### src/rtl/keypad_scan_fifo.sv
// Keypad matrix scanner with per-key debounce feeding a key-code FIFO; codes appear one cycle after push.
// Consumer pops with key_ack; presses arriving while the FIFO is full are dropped and flagged sticky.

module sync_fifo #(
  parameter int W     = 8,
  parameter int DEPTH = 8
) (
  input  logic         clk,
  input  logic         rst,
  input  logic         wr_vld,
  input  logic [W-1:0] wr_dat,
  output logic         wr_rdy,
  output logic         rd_vld,
  output logic [W-1:0] rd_dat,
  input  logic         rd_rdy
);
  localparam int AW = $clog2(DEPTH);

  logic [AW:0]  wr_ptr;
  logic [AW:0]  rd_ptr;
  logic [W-1:0] mem [DEPTH];
  logic         full;
  logic         empty;
  logic         do_wr;
  logic         do_rd;

  // Extra pointer MSB separates full (MSBs differ) from empty (pointers equal).
  assign empty  = (wr_ptr == rd_ptr);
  assign full   = (wr_ptr[AW] != rd_ptr[AW]) && (wr_ptr[AW-1:0] == rd_ptr[AW-1:0]);
  assign rd_vld = !empty;
  assign do_rd  = rd_rdy && !empty;
  assign wr_rdy = !full || do_rd;
  assign do_wr  = wr_vld && wr_rdy;
  assign rd_dat = mem[rd_ptr[AW-1:0]];

  always_ff @(posedge clk or posedge rst) begin
    if (rst) begin
      wr_ptr <= '0;
      rd_ptr <= '0;
    end else begin
      if (do_wr) wr_ptr <= wr_ptr + (AW+1)'(1);
      if (do_rd) rd_ptr <= rd_ptr + (AW+1)'(1);
    end
  end

  always_ff @(posedge clk) begin
    if (do_wr) mem[wr_ptr[AW-1:0]] <= wr_dat;
  end
endmodule

module keypad_scan_fifo #(
  parameter int N_FILAS    = 4,
  parameter int N_COLUMNAS = 4,
  parameter int SCAN_DIV   = 50000,
  parameter int DEBOUNCE   = 4,
  parameter int FIFO_DEPTH = 8,
  parameter int KEY_W      = 5
) (
  input  logic                  clk,
  input  logic                  rst,
  input  logic [N_COLUMNAS-1:0] columna,
  output logic [N_FILAS-1:0]    fila,
  output logic [KEY_W-1:0]      key,
  output logic                  keypad_pressed,
  input  logic                  key_ack,
  output logic                  held,
  output logic                  overflow
);
  localparam int RW = (N_FILAS > 1) ? $clog2(N_FILAS) : 1;
  localparam int DW = $clog2(SCAN_DIV);
  localparam int CW = $clog2(DEBOUNCE + 1);
  localparam logic [CW-1:0] CNT_MAX = CW'(DEBOUNCE);

  logic [N_COLUMNAS-1:0]          col_meta;
  logic [N_COLUMNAS-1:0]          col_sync;
  logic [DW-1:0]                  dwell;
  logic [RW-1:0]                  row_idx;
  logic                           sample;

  logic [N_COLUMNAS-1:0][CW-1:0]  cnt [N_FILAS];
  logic [N_COLUMNAS-1:0]          deb [N_FILAS];
  logic [N_COLUMNAS-1:0][CW-1:0]  cnt_nxt;
  logic [N_COLUMNAS-1:0]          deb_nxt;
  logic [N_COLUMNAS-1:0]          press_ev;
  logic [N_COLUMNAS-1:0]          win_oh;
  logic                           win_found;
  int                             win_col;

  logic                           push_vld;
  logic                           push_rdy;
  logic [KEY_W-1:0]               push_code;
  logic                           pop_vld;
  logic [KEY_W-1:0]               head;

  assign sample = (dwell == DW'(SCAN_DIV - 1));
  assign fila   = ~(N_FILAS'(1) << row_idx);

  always_ff @(posedge clk or posedge rst) begin
    if (rst) begin
      col_meta <= '1;
      col_sync <= '1;
      dwell    <= '0;
      row_idx  <= '0;
    end else begin
      col_meta <= columna;
      col_sync <= col_meta;
      if (sample) begin
        dwell   <= '0;
        row_idx <= (row_idx == RW'(N_FILAS - 1)) ? '0 : row_idx + RW'(1);
      end else begin
        dwell <= dwell + DW'(1);
      end
    end
  end

  // Only the lowest-column event is accepted; other ready keys stay armed for a later frame.
  always_comb begin
    cnt_nxt   = '0;
    deb_nxt   = '0;
    press_ev  = '0;
    win_oh    = '0;
    win_found = 1'b0;
    win_col   = 0;
    for (int c = 0; c < N_COLUMNAS; c++) begin
      if (!col_sync[c]) begin
        cnt_nxt[c]  = (cnt[row_idx][c] == CNT_MAX) ? CNT_MAX : cnt[row_idx][c] + CW'(1);
        press_ev[c] = (cnt_nxt[c] == CNT_MAX) && !deb[row_idx][c];
      end
    end
    for (int c = 0; c < N_COLUMNAS; c++) begin
      if (press_ev[c] && !win_found) begin
        win_found = 1'b1;
        win_col   = c;
        win_oh[c] = 1'b1;
      end
    end
    for (int c = 0; c < N_COLUMNAS; c++) begin
      deb_nxt[c] = !col_sync[c] && (deb[row_idx][c] || win_oh[c]);
    end
  end

  always_ff @(posedge clk or posedge rst) begin
    if (rst) begin
      for (int r = 0; r < N_FILAS; r++) begin
        cnt[r] <= '0;
        deb[r] <= '0;
      end
    end else if (sample) begin
      cnt[row_idx] <= cnt_nxt;
      deb[row_idx] <= deb_nxt;
    end
  end

  always_comb begin
    held = 1'b0;
    for (int r = 0; r < N_FILAS; r++) begin
      held = held | (|deb[r]);
    end
  end

  assign push_vld  = sample && win_found;
  assign push_code = KEY_W'(int'(row_idx) * N_COLUMNAS + win_col);

  sync_fifo #(
    .W     (KEY_W),
    .DEPTH (FIFO_DEPTH)
  ) u_fifo (
    .clk    (clk),
    .rst    (rst),
    .wr_vld (push_vld),
    .wr_dat (push_code),
    .wr_rdy (push_rdy),
    .rd_vld (pop_vld),
    .rd_dat (head),
    .rd_rdy (key_ack)
  );

  // A dropped code keeps its key debounced, so it is never retried while held.
  always_ff @(posedge clk or posedge rst) begin
    if (rst) overflow <= 1'b0;
    else if (push_vld && !push_rdy) overflow <= 1'b1;
  end

  assign keypad_pressed = pop_vld;
  assign key            = pop_vld ? head : '0;
endmodule

### config.mk
export PLATFORM = asap7
export DESIGN_NAME = keypad_scan_fifo
export DESIGN_NICKNAME = d
export VERILOG_FILES = /design/src/rtl/keypad_scan_fifo.sv
export SDC_FILE = /design/constraint.sdc
export NUM_CORES = 1
export LEC_CHECK = 0
export BUFFER_PORTS_ARGS = -buffer_cell BUFx2_ASAP7_75t_R
export CAP_MARGIN = 20
export CORE_ASPECT_RATIO = 1.5
export CORE_MARGIN = 1
export CORE_UTILIZATION = 40
export CORNER = WC
export CTS_CLUSTER_SIZE = 16
export DETAILED_ROUTE_END_ITERATION = 10
export PLACE_DENSITY = 0.58
export SLEW_MARGIN = 10
export SYNTH_ARGS = -nofsm -noshare
export SYNTH_HDL_FRONTEND = slang
export SYNTH_SLANG_ARGS = --single-unit
### constraint.sdc
# times in ps, capacitances in fF
create_clock -name clk -period 1000 [get_ports clk]
set_input_delay 200 -clock clk [delete_from_list [all_inputs] [get_ports clk]]
set_output_delay 200 -clock clk [all_outputs]
set_load 2 [all_outputs]
# Word level (Yosys, flattened, before mapping)
# Memory sizes are Yosys's and may differ from the RTL's.
# Cells that the tools add are included.
dict set report totals {
  memories 1
  ramBits 40
  in_bits 7
  ff_bits 99
  word_cells 137
}
# name depth width rd rd_clocked_by_memory_dff wr line_no
set mem_list {}
lappend mem_list {u_fifo.mem 8 5 1 0 1 21} ;# logic [W-1:0] mem [DEPTH];
dict set report classes {
  magnitude_cmp 2
  reduce_logical 40
  n_addsub 9
  eq_ne 13
  bitwise_logic 5
  n_mux 39
  shifts 1
}
# op n
set ops {}
lappend ops {{$bwmux W48} 1}
lappend ops {{$mux W12} 3}
lappend ops {{$bmux W12 S2} 1}
lappend ops {{$demux W12 S2} 1}
lappend ops {{$eq A3 B3 Y1 const B} 8}
lappend ops {{$mux W3} 8}
lappend ops {{$logic_and A1 B1 Y1} 17}
lappend ops {{$add A16 B1 Y16 const B} 1}
lappend ops {{$bwmux W16} 1}
lappend ops {{$eq A16 B16 Y1 const B} 1}
lappend ops {{$mux W16} 1}
lappend ops {{$reduce_or A4 Y1} 4}
lappend ops {{$mux W5} 3}
lappend ops {{$logic_not A1 Y1} 14}
lappend ops {{$mux W1} 14}
lappend ops {{$add A3 B1 Y3 const B} 4}
lappend ops {{$mux W4} 3}
lappend ops {{$add A4 B1 Y4 const B} 2}
lappend ops {{$bmux W4 S2} 1}
lappend ops {{$demux W4 S2} 1}
lappend ops {{$add A5 B5 Y5} 1}
lappend ops {{$logic_or A1 B1 Y1} 5}
lappend ops {{$eq A4 B4 Y1} 1}
lappend ops {{$not A4 Y4} 1}
lappend ops {{10 further kinds} 12}

# Depth between registers and ports, before layout
# Gate-level depths: netlist (run 1).
dict set report depth {
  word_depth 23
  ltp_mapped 12
  mapped_depth_nobuf 8
}

# Modules after synthesis
# A second synthesis (run 1) with hierarchy kept.
dict set report unflattened {
  hier_cells 779
  area_unflattened_um2 109.904
}
# mod n_inst cells_each area_per_inst_um2
set by_module_without_submodules {}
lappend by_module_without_submodules {keypad_scan_fifo 1 484 72.171}
lappend by_module_without_submodules {sync_fifo 1 295 37.733}

# Least setup slack after synthesis (run 1)
# No wires, ideal clock.
dict set report synth_timing {
  path_kind {reg-to-reg}
  from {register dwell[0]}
  to {register u_fifo.wr_ptr[3]}
  arrival_ps 579.8
  setup_slack_ps 386.0
  path_stages_with_launch 11
  path_buffers 2
  period_less_slack_ps 614.0
  t_required_ps 965.8
  path_cell_list {DFFASRHQNx1 -> OR4x2 -> INVx1 -> AND5x1 -> AND5x1 -> BUFx6f -> NAND2x2 -> OR3x1 -> OR2x2 -> BUFx3 -> XOR2x2}
}
dict set report synth_via {
  elab_chain_len 3
}
# item line_no
set synth_lines {}
lappend synth_lines {{start: declaration} 76} ;# logic [DW-1:0] dwell;
lappend synth_lines {{start signal: assignment} 111} ;# dwell <= dwell + DW'(1);
lappend synth_lines {{$eq A16 B16 Y1} 95} ;# assign sample = (dwell == DW'(SCAN_DIV - 1));
lappend synth_lines {{$logic_and A1 B1 Y1} 161} ;# assign push_vld = sample && win_found;
lappend synth_lines {{$logic_and A1 B1 Y1} 33} ;# assign do_wr = wr_vld && wr_rdy;
lappend synth_lines {{end signal: assignment} 41} ;# if (do_wr) wr_ptr <= wr_ptr + (AW+1)'(1);
lappend synth_lines {{end: declaration} 19} ;# logic [AW:0] wr_ptr;
# No other way between the ends.
# A chain may end at the register's enable or synchronous reset.

# Worst setup path in the final report (run 1)
dict set report layout_timing {
  from {register u_fifo.rd_ptr[1]}
  to {output key[3]}
}
dict set report layout_via {
  elab_chain_len 2
}
# item line_no
set layout_lines {}
lappend layout_lines {{start: declaration} 20} ;# logic [AW:0] rd_ptr;
lappend layout_lines {{start signal: assignment} 42} ;# if (do_rd) rd_ptr <= rd_ptr + (AW+1)'(1);
lappend layout_lines {{$mem_v2 Z8 W5 / $eq A4 B4 Y1 (equally long branches)} n/a}
lappend layout_lines {{$mux W5 (*)} 185} ;# assign key = pop_vld ? head : '0;
lappend layout_lines {{end: declaration} 63} ;# output logic [KEY_W-1:0] key,
# Every way passes the cells marked *; elsewhere a longest branch is shown, timed or not.

==> results of run 1 <==
[worst max path at each step]
stage                          start                to  slack [ps]  depth (start not counted)
floorplan                        rst       col_meta[0]         177                          1
global placement          row_idx[0]  u_fifo.wr_ptr[3]         239                          9
detailed placement        row_idx[0]  u_fifo.wr_ptr[3]         224                          9
CTS                 u_fifo.rd_ptr[1]            key[2]         197                          5
global route        u_fifo.rd_ptr[1]            key[3]         170                          5
finish              u_fifo.rd_ptr[1]            key[3]         203                          5
[routing by layer]
metal  vias to the layer above  part of all wire  wire, µm  GRT usage
M7                           -                 0         0          0
M6                           0                 0         0          0
M5                           0             0.017        33     0.0199
M4                          29             0.043        85     0.0165
M3                         219              0.57      1140      0.175
M2                        3830              0.37       724      0.155
M1                        2527                 -         -          -
[synth_stat cells, drive strengths merged, types with 2 or more instances]
cell       number  share of area
OR3            18          0.015
DFFHQN         32          0.090
AO211          12          0.027
AO21           50          0.042
AND4           11          0.011
NAND2          86          0.074
AO22            2         0.0025
OA21           66          0.065
XOR2            9          0.014
AND3           12          0.010
NOR2           35          0.030
OR2            11          0.010
OAI21          18          0.020
OA211          32          0.036
AOI22           3         0.0042
NAND3           3         0.0046
AND5            6         0.0067
XNOR2          18          0.028
BUF            42          0.032
AOI21          30          0.034
DFFASRHQN      99           0.36
AND2           45          0.038
OR4             8         0.0082
INV            56          0.024
AOI211          2         0.0034
[where the power goes]
part | internal [mW] | switching, mW | total [mW]
combinational | 0.0239 | 0.0222 | 0.0471
sequential | 0.0882 | 0.00477 | 0.0933
clock | 0.0889 | 0.0508 | 0.140
[kinds of logic (layout without fill, tap and decap cells)]
kind of cell              Yosys count  in the layout
AOI/OAI and AO/OA                 219            219
xor gates and xnor gates           27             27
other                               2            100
buffers and inverters              98            116
and+or+nand+nor                   237            237
DFF                               131            131
[worst max-delay path, cell delays in order, from the launching register on]
cell,delay (ps)
DFFASRHQNx1,173
INVx1,79
OA211x2,87
OR3x1,45
OA211x2,53
BUFx2,35
[stage by stage]
stage,cell area [µm²],setup WS [ps],power [mW],utilization,instances
3_5_place_dp,111,224,0.143,0.435,942
2_1_floorplan,108,177,0.137,-,812
5_1_grt,117,170,0.289,0.458,974
4_1_cts,117,197,0.282,0.458,974
6_report,117,203,0.280,0.458,974
3_3_place_gp,111,239,0.142,0.435,942
[sequential cells by signal, indices dropped and copies added (netlist names)]
| signal | count |
|---|---|
| col_meta | 4 |
| u_fifo.rd_ptr | 4 |
| col_sync | 4 |
| dwell | 16 |
| overflow | 1 |
| cnt | 48 |
| deb | 16 |
| u_fifo.wr_ptr | 4 |
| u_fifo.mem | 32 |
| row_idx | 2 |
[area by class of cell]
type	count	area, µm²
inverter	56	2.51
tap	144	4.20
multi-input combinational	483	51.0
fill	1294	138
clock inverter	7	0.627
timing repair buffer	28	2.11
sequential	131	46.9
clock buffer	25	5.26
tie	100	4.37
==> flow_summary.ini, run 1 <==
[synthesis]
synthSimpleGateAreaFrac = 0.210
synth_comb_area_leader = compound AO/OA/AOI/OAI gates
ys.flop_type = DFFASRHQNx1
avgSynthCellArea_um2 = 0.145
yosysSeqAreaShare = 0.452
synth-compound-area-share = 0.240
netlist-cell-type-count = 41
synthArstFlopShare = 0.756
synth_xor_area_frac = 0.0419
syn_area_um2 = 104
ys_seq_elements = 131
synth_fa_ha_area_frac = 0
yosys_warnings = 1
synthCells = 714

[worst_setup_path]
cp-start-kind = register
arrival_ps = 597
reg2reg_slack_ps = 217
crit_type = reg2out
cp.required_ps = 800
r2r_start = row_idx[0]
reg2reg_to = u_fifo.wr_ptr[3]
path_max_fanout = 18
end_kind = primary output
reg2reg_depth = 9

[grt]
grt_pass1_wl_um = 3190
grt_pass1_vias = 6234
grt_max_degree = 61
grt.total_usage = 0.0760
overflow = 0

[drt]
drtIter0Drc = 137
vias_per_cell = 6.78
wirelength_um = 1980
drc = 0
dr.pass1.iters = 4
wl_per_cell_um = 2.04
num_vias = 6605
ant_nets = 0

[floorplanning]
start_util = 0.407
io_pins = 19
core-area_um2 = 255
die_w_um = 15.1
chipHeight_um = 21.7
fp-row-count = 72
die-area_um2 = 329

[finish]
layout_common_cells = DFFASRHQNx1 (99), TIEHIx1 (99), NAND2x1 (84)
layout-drive-gt1-share = 0.313
area_growth_pct = 12.7
antenna_cells = 0
final_nets = 824

[run_status]
status = finished, final reports clean

[worst_hold_path]
min_from = col_meta[0]
min_to = col_sync[0]
hold_path_depth = 1
hold_class = reg2reg

[placed_design]
gp_congestion = 0.565
portBuffers = 17
dp_hpwl_um = 1390

[power]
peakVddDrop_v = 0.000910
p_leak_nw = 1380
powerDensity_nw_per_um2 = 2400

[job]
drv_cap = 0

[timing]
setup_violations = 0
tightest_slew_ps = 258
hold-worst-slack_ps = 67.8
period_needed_ps = 797
tns_ps = 0
max_freq_ghz = 1.25
hold_viol = 0
slew_headroom = 0.193
slew_viol_final = 0
fin_crit_sh = 0.797
rsz0062_at_grt = false
fin_worst_skew_ps = 7.93

[clock_tree]
clkSinkCount = 131
cts_buffers = 17
clkTransAtPathRegs_ps = 23
root_buffer = BUFx4
cts_max_level = 4
cts_resized = 0
cts_tree = built
cts_hold_buffers = 0
clk_latency_ps = 125
clockBufferDepth = 2
cts_setup_buffers = 0
(Power assumes the default switching activity.)
==> run 2, diff against run 1 <==
Clock period 1000 ps to 790 ps, I/O delays scaled along.
==> run 2 against run 1 <==
  * Register-to-register slack got worse by 180 ps
  * Die area did not move
  * Largest power group unchanged
  * Final cell count rose by 0.31%
  * Via count fell by 0.14%
==> flow_summary.ini, run 2 (synthesis gave the netlist of run 1 again) <==
[run_status]
status = finished, final reports clean

[timing]
hold_viol = 0
tns_ps = 0
rsz0062_at_grt = false
slew_headroom = 0.242
tightest_slew_ps = 243
fin_crit_sh = 0.953
setup_violations = 0
fin_worst_skew_ps = 10.4
period_needed_ps = 753
max_freq_ghz = 1.33
slew_viol_final = 0

[grt]
grt.total_usage = 0.0763
grt_pass1_wl_um = 3210
overflow = 0
grt_max_degree = 58
grt_pass1_vias = 6326

[power]
peakVddDrop_v = 0.00127
p_leak_nw = 1400
powerDensity_nw_per_um2 = 3010
total_power_mw = 0.354

[clock_tree]
cts_buffers = 17
cts_hold_buffers = 0
cts_tree = built
clkTransAtPathRegs_ps = 22
clk_latency_ps = 126
clockBufferDepth = 2
clkSinkCount = 131
cts_max_level = 4
root_buffer = BUFx4

[floorplanning]
die_w_um = 15.1
die-area_um2 = 329
start_util = 0.407
fp-row-count = 72
chipHeight_um = 21.7
io_pins = 19
core-area_um2 = 255

[drt]
wl_per_cell_um = 2.04
ant_nets = 0
vias_per_cell = 6.75
wirelength_um = 1990
drtIter0Drc = 141
dr.pass1.iters = 4
num_vias = 6596
drc = 0

[worst_setup_path]
arrival_ps = 848
cp-start-kind = register
path_max_fanout = 44
cp.required_ps = 885
end_kind = register
crit_type = reg2reg

[finish]
regMostFlops = cnt
antenna_cells = 0
layout_common_cells = DFFASRHQNx1 (99), TIEHIx1 (99), NAND2x1 (84)
largest_reg_flops = 48
layout-drive-gt1-share = 0.316
area_growth_pct = 13.2
final_nets = 827

[placed_design]
dp_hpwl_um = 1390
portBuffers = 17
gp_congestion = 0.577

[worst_hold_path]
hold_class = in2reg

[job]
drv_cap = 0
-- run 2: path summary, 6_finish.rpt --
path / to / cells past startpoint / slack [ps] / from
setup / recovery: u_fifo.mem[1][3] / 10 / 37 / row_idx[0]
hold / removal: col_meta[2] / 1 / 34 / columna[2]
setup reg to reg: u_fifo.mem[1][3] / 10 / 37 / row_idx[0]
hold reg to reg: col_sync[0] / 1 / 67 / col_meta[0]
max in group asynchronous: col_meta[0] / 3 / 507 / rst
min in group asynchronous: cnt[30] / 2 / 81 / rst
-- run 2: metrics by stage --
stage | instance area [µm²] | hold slack (ps) | worst slack, ps | std cells | utilization
2_1_floorplan | 108 | 67.2 | 9.34 | 812 | -
3_3_place_gp | 111 | 67.7 | 49.7 | 942 | 0.436
3_5_place_dp | 111 | 68.0 | 35.7 | 942 | 0.436
4_1_cts | 117 | 27.1 | 24.5 | 974 | 0.459
5_1_grt | 117 | 21.6 | 6.19 | 977 | 0.460
6_report | 117 | 33.5 | 37.4 | 977 | 0.460
-- run 2: layer usage --
layer  track usage  up-vias  routed length [µm]
M7               0        -                   0
M5          0.0199        0                  38
M6               0        0                   0
M4          0.0180       35                  98
M3           0.174      248                1130
M2           0.156     3780                 726
M1               -     2533                   -
-- run 2: where the power goes --
group / internal, mW / switching [mW] / total [mW]
clock network: 0.115 / 0.0598 / 0.175
logic: 0.0323 / 0.0274 / 0.0607
registers: 0.112 / 0.00647 / 0.118
-- run 2: area by class of cell --
| class | instances | area, µm² |
|---|---|---|
| repair buffers | 31 | 2.62 |
| flip-flops and latches | 131 | 46.9 |
| clock buffers | 29 | 5.58 |
| fillers | 1292 | 138 |
| multi-input cells | 483 | 51.0 |
| inverters | 56 | 2.52 |
| well taps | 144 | 4.20 |
| clock inverters | 3 | 0.248 |
| tie cells | 100 | 4.37 |
-- run 2: what timing repair did --
action	CTS	global route
setup buffers	0	3
resized for setup	0	1
endpoints found under the setup margin	0	14
endpoints found under the hold margin	0	0
-- run 2: worst max-delay path, stage by stage (launching register included) --
cell and delay (ps):
DFFASRHQNx1 129, BUFx6f 79, NAND2x1 21, OA211x2 57, AO21x1 52, NAND3x1 50
AO21x1 57, AND3x1 77, BUFx2 87, NOR2x1 66, AOI21x1 27
